==> src/rtl/fifo_burst_reader.sv <==
// fifo_burst_reader
// Read-domain consumer for the dual-clock fifo. A start pulse pops exactly
// burst_len words from the show-ahead FIFO read port. Each word is presented
// downstream on a valid/ready handshake through a two-entry buffer (main + skid).
// A buffer that never holds more than two words means that downstream
// back-pressure cannot drop a word and cannot over-read the FIFO.
//
// Optional feature: define FIFO_BURST_READER_ABORT_EN to add the 'abort' input.
// An abort ends an active burst at the next edge and discards any buffered words.
//
// Ports
//   rclk        read-domain clock (rising edge)
//   rrst        asynchronous active-high reset
//   start       burst request; sampled only in IDLE
//   burst_len   number of words to pop; sampled with start
//   rdata       FIFO read data (show-ahead, valid while rempty=0)
//   rempty      FIFO empty flag
//   rinc        FIFO pop strobe (combinational)
//   dout        output word
//   dout_valid  dout holds a word
//   dout_ready  downstream accepts; transfer = dout_valid & dout_ready
//   busy        burst in progress (READ or DRAIN)
//   done        one-cycle pulse at the end of a burst
//   remaining   words still to be popped in the current burst
//   abort       (FIFO_BURST_READER_ABORT_EN only) terminate the active burst
module fifo_burst_reader #(
    parameter int unsigned DSIZE = 5,
    parameter int unsigned LSIZE = 5
) (
    input  logic             rclk,
    input  logic             rrst,
    input  logic             start,
    input  logic [LSIZE-1:0] burst_len,
    input  logic [DSIZE-1:0] rdata,
    input  logic             rempty,
    output logic             rinc,
    output logic [DSIZE-1:0] dout,
    output logic             dout_valid,
    input  logic             dout_ready,
    output logic             busy,
    output logic             done,
    output logic [LSIZE-1:0] remaining
`ifdef FIFO_BURST_READER_ABORT_EN
    ,
    input  logic             abort
`endif
);

    typedef enum logic [1:0] {
        IDLE  = 2'd0,
        READ  = 2'd1,
        DRAIN = 2'd2
    } state_t;

    state_t           state;
    state_t           state_nxt;

    logic [DSIZE-1:0] skid_q;
    logic             skid_v;

    logic [DSIZE-1:0] main_nxt;
    logic             main_v_nxt;
    logic [DSIZE-1:0] skid_nxt;
    logic             skid_v_nxt;
    logic [LSIZE-1:0] rem_nxt;
    logic             done_nxt;

    logic [1:0]       cnt;
    logic             xfer;
    logic             abort_act;

    // Buffer occupancy and downstream transfer.
    assign cnt  = {1'b0, dout_valid} + {1'b0, skid_v};
    assign xfer = dout_valid & dout_ready;

    // Abort only acts while a burst is running.
`ifdef FIFO_BURST_READER_ABORT_EN
    assign abort_act = abort & (state != IDLE);
`else
    assign abort_act = 1'b0;
`endif

    // Next-state, pop strobe and buffer steering.
    always_comb begin
        state_nxt  = state;
        rem_nxt    = remaining;
        done_nxt   = 1'b0;
        main_nxt   = dout;
        main_v_nxt = dout_valid;
        skid_nxt   = skid_q;
        skid_v_nxt = skid_v;
        rinc       = 1'b0;

        // cnt<2 guarantees the popped word always has a free slot.
        rinc = (state == READ) && !rempty && (remaining != '0) &&
               (cnt < 2'd2) && !abort_act;

        // A word leaving main is replaced by skid if present, else by the new pop.
        if (xfer) begin
            if (skid_v) begin
                main_nxt = skid_q;
                if (rinc) begin
                    skid_nxt = rdata;
                end else begin
                    skid_v_nxt = 1'b0;
                end
            end else if (rinc) begin
                main_nxt = rdata;
            end else begin
                main_v_nxt = 1'b0;
            end
        end else if (rinc) begin
            if (!dout_valid) begin
                main_nxt   = rdata;
                main_v_nxt = 1'b1;
            end else begin
                skid_nxt   = rdata;
                skid_v_nxt = 1'b1;
            end
        end

        if (rinc) begin
            rem_nxt = remaining - LSIZE'(1);
        end

        case (state)
            IDLE: begin
                if (start) begin
                    if (burst_len != '0) begin
                        rem_nxt   = burst_len;
                        state_nxt = READ;
                    end else begin
                        done_nxt = 1'b1;
                    end
                end
            end
            READ: begin
                if (rinc && (remaining == LSIZE'(1))) begin
                    state_nxt = DRAIN;
                end
            end
            DRAIN: begin
                // Burst ends when the last buffered word has been accepted.
                if (!main_v_nxt) begin
                    state_nxt = IDLE;
                    done_nxt  = 1'b1;
                end
            end
            default: begin
                state_nxt = IDLE;
            end
        endcase

        if (abort_act) begin
            state_nxt  = IDLE;
            rem_nxt    = '0;
            main_v_nxt = 1'b0;
            skid_v_nxt = 1'b0;
            done_nxt   = 1'b1;
        end
    end

    // State, buffer and status registers.
    always_ff @(posedge rclk or posedge rrst) begin
        if (rrst) begin
            state      <= IDLE;
            remaining  <= '0;
            dout       <= '0;
            dout_valid <= 1'b0;
            skid_q     <= '0;
            skid_v     <= 1'b0;
            busy       <= 1'b0;
            done       <= 1'b0;
        end else begin
            state      <= state_nxt;
            remaining  <= rem_nxt;
            dout       <= main_nxt;
            dout_valid <= main_v_nxt;
            skid_q     <= skid_nxt;
            skid_v     <= skid_v_nxt;
            busy       <= (state_nxt != IDLE);
            done       <= done_nxt;
        end
    end

endmodule

==> config.mk <==
export PLATFORM = ihp-sg13g2
export DESIGN_NAME = fifo_burst_reader
export DESIGN_NICKNAME = d
export VERILOG_FILES = /design/src/rtl/fifo_burst_reader.sv
export SDC_FILE = /design/constraint.sdc
export NUM_CORES = 1
export LEC_CHECK = 0
export ABC_CLOCK_PERIOD_IN_PS = 1260
export BUFFER_PORTS_ARGS = -buffer_cell sg13g2_buf_2
export CAP_MARGIN = 20
export CORE_AREA = 25 25 88 91
export DETAILED_ROUTE_END_ITERATION = 7
export DIE_AREA = 0 0 113 116
export PLACE_DENSITY = 0.76
export SYNTH_ARGS = -nofsm -noshare
export SYNTH_HDL_FRONTEND = slang
export SYNTH_SLANG_ARGS = --single-unit
==> constraint.sdc <==
create_clock -name rclk -period 1.26 [get_ports rclk]
set_clock_uncertainty 0.1 [all_clocks]
set_input_delay 0.063 -clock rclk [delete_from_list [all_inputs] [get_ports rclk]]
set_output_delay 0.063 -clock rclk [all_outputs]
set_load 0.005 [all_outputs]
==> summary.txt, run 1 <==
Synth
  – Ys flop type: dfrbpq_1
  – Post-synth cell types: 25
  – Main combinational cell family by area after synthesis: simple AND/OR/NAND/NOR gates
  – Mapped Avg Cell Area: around 19 um^2
  – Mapped Nets: around 120
  – Simple logic cell fraction of the synthesized area: between 10% and 20%
  – Cells after Synth: 101
  – Post-Syn Area: between 0.0015 and 0.002 mm^2
  – Syn. warnings: 1
  – Synthesis-stage register bit count: 21
  – Compound-Gate Fraction of Synth Area: approximately 7.3%
  – Post-synth top area share: 52.8%
  – Synth area leaders: dfrbpq_1 (53%), mux2_1 (17%), o21ai_1 (4.7%)
  – Sequential element share of the synthesized area: around 53%
  – Mux share of post-synthesis cell area: roughly 17%
  – Synth area leader: dfrbpq_1
  – XOR/XNOR Fraction of Synth Area: 0%

Critical path
  – Crit path from: state[1]$_DFF_PP0_
  – Critical R2R Launch: state[1]$_DFF_PP0_
  – Crit path DAT: between 1 and 1.5 ns
  – Endpoint class of the critical path: register
  – Crit-path max FO: 7
  – Startpoint types: register
  – Setup Crit Path Kind: register to register
  – CP required: between 1 and 1.5 ns

Clock tree
  – CTS sink count: 21
  – CTS tree: built
  – Clock latency on the worst-skew pair: ~0.2 ns
  – Post-cts repair resize count: 0
  – Clock root buffer: buf_2
  – H-tree Lvls: 2
  – Clk buf depth: 2
  – Total CTS buffers: 5
  – CTS clk-pin slew, worst paths: roughly 0.070 ns

Cells and area
  – Final instance area: between 0.002 and 0.0025 mm^2
  – Nets@finish: roughly 170
  – Diode count: 0
  – Number of fill cells: between 200 and 250
  – Share of post-route cells with drive strength above 1: about a quarter
  – P&R area growth vs syn: 27.7%

Die
  – Initial Util: 48.6%
  – Die span in x: 113 um
  – Tap cells: 0
  – I/O Pins: 29
  – Core area: around 0.004 mm^2
  – Die ar.: between 0.01 and 0.015 mm^2
  – Die Span Y: 116 um
  – Placement Rows: 17

Power and ir drop
  – Leak Pwr: between 0.1 and 0.15 uW
  – Max VDD drop: just under 0.008 V
  – Pwr/cell area: a little over 1000 mW/mm^2
  – Design Power: 2550 uW

Drt
  – Routed WL: 3840 um
  – Pre-Repair DR Iteration Count: 4
  – Vias/cell: 5.87
  – Routed wire per std cell: between 20 and 30 um
  – 1st-iter DRT viols: 47
  – DRC: 0
  – Via count: around 900
  – Routed Antenna Nets: 0

Place
  – RD Place Congestion: slightly below 0.5
  – PortBufs: 28
  – Placed instance area: between 0.002 and 0.0025 mm^2
  – Detailed-placement wirelength estimate: about 2900 um

STA
  – Final worst path period share: 93.7%
  – Pins over their slew limit: 0
  – Achievable Freq: around 850 MHz
  – Slew Limit Headroom: ~90%
  – Pins over their fanout limit: 0
  – Worst slew pin tran: roughly 0.26 ns
  – Setup Viol. Count Final: 0
  – Hold Vio Cnt, Final: 0
  – Setup tns final: 0 ns
  – Tmin final: between 1 and 1.5 ns

GRT
  – Initial antenna violation count: 0
  – Vias in the first global route: 919
  – Gr usage total: ~4.2%
  – Congestion Overflow GR: 0
  – First-pass GRT wire length: 5770 um
  – Largest net degree at the start of global routing: 9

Outcome
  – Status: finished, final reports clean

Worst hold path
  – HP Class: primary input to asynchronous set/reset pin

Flow run
  – Max cap viols: 0
[cell type report]
class,count,area (um^2),area share (%)
timing repair buffer,47,510,20.5
multi-input combinational,71,856,34.4
sequential,21,1030,41.3
inverter,6,32.7,1.31
clock inverter,3,16.3,0.656
clock buffer,5,45.4,1.82
[Yosys cell counts, drive strengths merged, types with 2 or more instances]
library cell  count
nor2b             5
nand3             2
o21ai            10
mux2             18
nor2              3
nor3              3
or3               2
inv               6
or2               3
buf               3
a22oi             4
nor4              4
dfrbpq           21
nand2             6
and2              2
nand2b            5
[repair_timing]
action                     CTS  global route
hold endpoints to repair    11             0
setup buffers                0             2
setup endpoints to repair    0            10
hold buffers                11             0
[layer usage]
metal	wire, um	GRT usage (%)
Metal2	2230	11.0
Metal3	1480	6.27
Metal4	120	0
Metal5	0	0
[critical path, cell delays in order (launching register included)]
cell	delay [ns]
dfrbpq_1	0.21
nand2b_2	0.17
or3_1	0.20
nor3_2	0.12
buf_8	0.11
mux2_1	0.15
[cells by family after synthesis]
kind of cell / after synthesis
and+or+nand+nor: 38
DFF: 21
muxes: 18
AOI/OAI and AO/OA: 15
buffers and inverters: 9
[worst paths after layout]
kind                                     endpoint  slack, ns  cells past startpoint
setup reg to reg            skid_q[2]$_DFFE_PP0P_       0.08                      5
setup / recovery            skid_q[2]$_DFFE_PP0P_       0.08                      5
min in group rclk                  done$_DFF_PP0_       0.05                      4
hold reg to reg               dout[3]$_DFFE_PP0P_       0.22                      1
hold / removal              skid_q[0]$_DFFE_PP0P_       0.05                      2
max in group asynchronous  remaining[0]$_DFF_PP0_       0.72                      3
[where the power goes]
| part | internal [uW] | total (uW) | switching [uW] |
|---|---|---|---|
| Sequential | 1310 | 1460 | 147 |
| Combinational | 508 | 870 | 362 |
| Clock | 86.3 | 226 | 139 |
[through the flow]
| stage | cells | utilization (%) | worst slack (ns) | hold slack [ns] |
|---|---|---|---|---|
| floorplan | 101 | - | 0.100 | 0.0463 |
| global placement | 132 | 55.2 | 0.0370 | 0.129 |
| detailed placement | 132 | 55.2 | 0.00607 | 0.134 |
| CTS | 151 | 61.3 | 0.000503 | 0.0431 |
| global route | 153 | 62.1 | -0.000891 | 0.0322 |
| finish | 153 | 62.1 | 0.0798 | 0.0462 |
[sequential cells by signal, summed over array words and instances (netlist names)]
register    cells
skid_v          1
dout_valid      1
dout            5
state           2
skid_q          5
remaining       5
done            1
busy            1
[placed cells by master (no fill, tap or decap), drive strengths merged, types with 2 or more instances in the layout]
master / count
a22oi: 4
and2: 2
buf: 41
dfrbpq: 21
dlygate4sd3: 11
inv: 9
mux2: 18
nand2: 6
nand2b: 5
nand3: 2
nor2: 3
nor2b: 5
nor3: 3
nor4: 4
o21ai: 10
or2: 3
or3: 2
Power figures use the tool's default switching activity.
==> run 2: changes to the inputs <==
Settings changed: CAP_MARGIN 20 to default, GPL_TIMING_DRIVEN from default to 0, PLACE_DENSITY 0.76 to default, PLACE_DENSITY_LB_ADDON from default to 0.08.
==> summary.txt, run 2 (synthesized netlist as in run 1, its figures left out) <==
Flow run
  – Max cap viols: 0

Clock tree
  – Total CTS buffers: 5
  – CTS clk-pin slew, worst paths: 0.06 ns
  – H-tree Lvls: 2
  – CTS sink count: 21
  – Clk buf depth: 2
  – Clock root buffer: buf_2
  – Clock latency on the worst-skew pair: about 0.20 ns
  – CTS tree: built

Drt
  – Via count: 921
  – Routed wire per std cell: approximately 25 um
  – Routed Metal2 length: 2230 um
  – Detail Route Metal3 WL: roughly 1700 um
  – Routed WL: 4010 um
  – 1st-iter DRT viols: 60
  – DRC: 0
  – Metal4 wire length: ~44 um
  – Pre-Repair DR Iteration Count: 4
  – Routed Antenna Nets: 0
  – Vias/cell: 5.76

Cells and area
  – Share of post-route cells with drive strength above 1: approximately 28%
  – Final instance area: 0.00255 mm^2
  – Cell Count, Final, Fillers Out: 160
  – Most frequent cells in the layout: buf_2 (35), dfrbpq_1 (19), mux2_1 (18)
  – Most common cell after layout, fill and taps aside: buf_2
  – Nets@finish: 174
  – Regs by FF count: dout x5, remaining x5, skid_q x5
  – P&R area growth vs syn: 30.8%
  – Diode count: 0

Die
  – Placement Rows: 17
  – Initial Util: 48.6%
  – Core area: 0.00401 mm^2
  – Die Span Y: 116 um
  – I/O Pins: 29
  – Die ar.: 0.0131 mm^2
  – Tap cells: 0
  – Die span in x: around 110 um

Critical path
  – CP delay by family, top: simple AND/OR/NAND/NOR gates
  – Crit path cell chain: and2_1 > buf_4 > or3_1 > nor3_2 > buf_1 > mux2_1
  – Crit-path slowest cell: dfrbpq_2
  – Startpoint types: register
  – Bufs and invs on worst path: 2
  – Crit path DAT: 1.18 ns
  – CP required: about 1.3 ns
  – Crit-path max FO: 6
  – Setup Crit Path Kind: register to register
  – CP max stage delay: roughly 0.22 ns
  – Endpoint class of the critical path: register

STA
  – Tmin final: between 1 and 1.5 ns
  – Pins over their fanout limit: 0
  – Worst slew pin tran: 0.286 ns
  – Final worst path period share: a little over nine tenths
  – Achievable Freq: 836 MHz
  – Pins over their slew limit: 0
  – Hold Vio Cnt, Final: 0
  – Slew Limit Headroom: between 80% and 90%
  – Setup Viol. Count Final: 0

Place
  – Placed instance area: roughly 0.0022 mm^2
  – RD Place Congestion: a little under 0.5
  – PortBufs: 28
  – Detailed-placement wirelength estimate: approximately 2900 um
  – Placed Cells: 133

Outcome
  – Status: finished, final reports clean

GRT
  – Gr usage total: roughly 4.2%
  – Largest net degree at the start of global routing: 9
  – Initial antenna violation count: 0
  – Vias in the first global route: 939
  – First-pass GRT wire length: a little under 6000 um
  – Congestion Overflow GR: 0

Power and ir drop
  – Max VDD drop: 0.00821 V
  – Leak Pwr: approximately 0.11 uW
  – Pint: 1930 uW
  – Clock group share of total power: 9.1%
  – Switching Fraction: 26.1%
  – Pwr/cell area: between 1000 and 1500 mW/mm^2
  – Sw Pwr: 683 uW
  – Sequential fraction of design power: between 50 and 60%
  – Power share of the combinational group: approximately a third

Worst hold path
  – HP Class: primary input to register
==> run 2: worst register-to-register path, delay by kind of cell (launching register included) <==
family                 cells  stage delay [ns]
muxes                      1             0.17
buffers and inverters      2             0.22
and+or+nand+nor            3             0.38
DFF                        1             0.22
==> run 2: timing repair <==
action,CTS,global route
endpoints found under the hold margin,11,0
gates resized for setup,0,4
hold buffers,11,0
pin swaps,1,2
setup endpoints to repair,5,12
setup buffers,2,6
==> run 2: worst paths after layout <==
path                                    startpoint                    end  slack [ns]  cells past startpoint
worst min-delay path                        rempty     skid_v$_DFFE_PP0P_        0.05                      4
worst max register to register  skid_v$_DFFE_PP0P_  skid_q[2]$_DFFE_PP0P_        0.06                      6
max in group asynchronous                     rrst    dout[3]$_DFFE_PP0P_        0.68                      4
worst min register to register  state[0]$_DFF_PP0_         done$_DFF_PP0_        0.22                      1
worst max-delay path            skid_v$_DFFE_PP0P_  skid_q[2]$_DFFE_PP0P_        0.06                      6
min in group asynchronous                     rrst     state[1]$_DFF_PP0_        0.06                      3
==> run 2: power by group through the flow <==
stage | Clock, uW | Combinational, uW | Sequential (uW)
floorplan | 0 | 551 | 1450
global placement | 0 | 805 | 1480
detailed placement | 0 | 826 | 1480
CTS | 243 | 857 | 1470
global route | 268 | 1000 | 1500
finish | 237 | 909 | 1470
==> run 2: stage by stage <==
step	setup TNS, ns	util (%)	setup slack (ns)	total power (uW)	hold slack (ns)
after CTS	0	62.1	0.0291	2570	0.0288
after global placement	-0.0644	54.9	-0.0172	2280	0.128
after floorplan	0	-	0.100	2010	0.0463
final	0	63.6	0.0639	2620	0.0515
after detailed placement	-0.0767	55.7	-0.0183	2310	0.133
after global routing	-0.00212	63.6	-0.00212	2770	0.0381
==> run 2: layout make-up <==
type | instances | area (um^2)
Timing Repair Buffer | 51 | 523
Clock buffer | 5 | 45.4
Clock inverter | 3 | 16.3
Multi-Input combinational cell | 71 | 869
Fill cell | 209 | 1460
Sequential cell | 21 | 1030
Inverter | 6 | 32.7
Buffer | 3 | 30.8
==> run 2: metal layers <==
| layer | global-route usage (%) | share of wire, % |
|---|---|---|
| Metal2 | 10.5 | 56 |
| Metal4 | 0 | 1.1 |
| Metal5 | 0 | 0 |
| Metal3 | 6.72 | 43 |
==> run 3: changes to the inputs <==
Settings changed: SETUP_SLACK_MARGIN from default to 0.2.
==> summary.txt, run 3 (synthesized netlist as in run 1, its figures left out) <==
Critical path
  – CP required: around 1.2 ns
  – Reg2reg end: skid_q[2]$_DFFE_PP0P_
  – Crit path to: skid_q[2]$_DFFE_PP0P_
  – Endpoint class of the critical path: register
  – Crit path DAT: between 1 and 1.5 ns
  – Crit-path slowest cell: dfrbpq_2
  – Startpoint types: register
  – Crit-path max FO: 3
  – Crit path from: dout_valid$_DFF_PP0_
  – CP max stage delay: 0.20 ns
  – Critical R2R Launch: dout_valid$_DFF_PP0_
  – Crit path cell chain: and2_1 > buf_8 > or3_1 > nor3_2 > buf_2 > mux2_1
  – Cells on worst reg2reg path: 6
  – Setup Crit Path Kind: register to register
  – Worst reg2reg setup slack: roughly 0.11 ns

Flow run
  – Max cap viols: 0

Cells and area
  – Most common cell after layout, fill and taps aside: buf_2
  – Number of fill cells: between 150 and 200
  – Cell Count, Final, Fillers Out: approximately 180
  – Regs by FF count: dout x5, remaining x5, skid_q x5
  – Most frequent cells in the layout: buf_2 (39), buf_1 (23), mux2_1 (18)
  – Fin util: approximately two thirds
  – Share of post-route cells with drive strength above 1: between 30% and 40%
  – Nets@finish: around 190
  – Diode count: 0
  – Final instance area: ~0.0027 mm^2
  – P&R area growth vs syn: 40.9%

Drt
  – Routed Metal2 length: between 2000 and 2500 um
  – Detail Route Metal3 WL: 1740 um
  – Pre-Repair DR Iteration Count: 4
  – DRC: 0
  – Routed Antenna Nets: 0
  – Routed wire per std cell: ~23 um
  – Via count: roughly 980
  – Routed WL: 4160 um
  – 1st-iter DRT viols: 72
  – Vias/cell: between 5 and 6
  – Metal4 wire length: 103 um

Clock tree
  – Clock root buffer: buf_2
  – Total CTS buffers: 5
  – CTS tree: built
  – Clock latency on the worst-skew pair: approximately 0.19 ns
  – CTS clk-pin slew, worst paths: about 0.07 ns
  – H-tree Lvls: 2
  – Clk buf depth: 2
  – CTS sink count: 21

Worst hold path
  – HP Class: primary input to register

GRT
  – Initial antenna violation count: 0
  – Largest net degree at the start of global routing: 9
  – Vias in the first global route: about 960
  – First-pass GRT wire length: 6240 um
  – Congestion Overflow GR: 0
  – Gr usage total: around 4.4%

STA
  – Unrepaired setup endpoints after global routing: true
  – Pins over their slew limit: 0
  – Slew Limit Headroom: around nine tenths
  – Worst slew pin tran: approximately 0.25 ns
  – Setup tns final: 0 ns
  – Tmin final: roughly 1.1 ns
  – Hold Vio Cnt, Final: 0
  – Final worst path period share: about 91%
  – Pins over their fanout limit: 0
  – Setup Viol. Count Final: 0
  – Achievable Freq: between 800 and 900 MHz

Power and ir drop
  – Design Power: ~2800 uW
  – Leak Pwr: ~0.1 uW
  – Pwr/cell area: ~1000 mW/mm^2
  – Max VDD drop: slightly above 0.008 V

Die
  – Initial Util: just under 50%
  – Tap cells: 0
  – Placement Rows: 17
  – I/O Pins: 29
  – Core area: between 0.004 and 0.005 mm^2
  – Die Span Y: 116 um
  – Die span in x: 113 um
  – Die ar.: roughly 0.013 mm^2

Outcome
  – Status: finished, final reports clean

Place
  – Placed instance area: around 0.0022 mm^2
  – PortBufs: 28
  – RD Place Congestion: just under 0.5
  – Detailed-placement wirelength estimate: 2850 um
  – Placed Cells: around 130
[run 3: cell types whose count changed in the layout (fill, tap and decap cells not counted), moves of 2 or more]
cell / previous run / this run
buf_8: 0 / 2
dfrbpq_1: 19 / 13
buf_1: 12 / 23
dfrbpq_2: 2 / 8
buf_2: 35 / 39
[run 3: worst max-delay path, delay by kind of cell (launching register included)]
kind	cells	cell delay, ns
DFF	1	0.20
and+or+nand+nor	3	0.37
buffers and inverters	2	0.21
muxes	1	0.16
[run 3: timing repair]
item	in CTS	in global routing
gates resized for setup	8	9
hold endpoints to repair	11	1
pin swaps	6	7
setup endpoints to repair	15	20
setup buffers	18	8
hold buffers	10	1
[run 3: layer usage]
layer	up-vias	part of all wire [%]	GRT usage, %
Metal5	-	0	0
Metal4	0	2.5	0
Metal2	440	56	11.2
Metal3	23	42	6.72
Metal1	521	-	-
[run 3: where the power goes]
part / internal, uW / switching, uW / total (uW)
clock network: 86.6 / 146 / 233
registers: 1330 / 125 / 1450
logic: 658 / 463 / 1120
total: 2070 / 734 / 2810
[run 3: area by class of cell]
cell class | instances | area [um^2] | area share, %
buffer | 3 | 45.4 | 1.65
clock buffer | 5 | 45.4 | 1.65
clock inverter | 3 | 16.3 | 0.595
inverter | 6 | 32.7 | 1.19
multi-input combinational | 71 | 891 | 32.5
sequential | 21 | 1040 | 38.0
timing repair buffer | 68 | 671 | 24.5
[run 3: how the worst min path moves through the flow]
stage                       from  slack (ns)  cells after the start                     end
floorplan             dout_ready        0.05                      1      skid_v$_DFFE_PP0P_
global placement      dout_ready        0.13                      2      skid_v$_DFFE_PP0P_
detailed placement  burst_len[3]        0.13                      3  remaining[3]$_DFF_PP0_
CTS                     rdata[3]       -0.03                      2   skid_q[3]$_DFFE_PP0P_
global route               start        0.05                      4          done$_DFF_PP0_
finish                     start        0.06                      4          done$_DFF_PP0_
[run 3: stage by stage]
stage	worst slack [ns]	hold slack, ns
floorplan	0.134	0.0463
global placement	0.0263	0.129
detailed placement	0.0120	0.135
CTS	0.127	-0.0319
global route	0.0377	0.0504
finish	0.113	0.0616
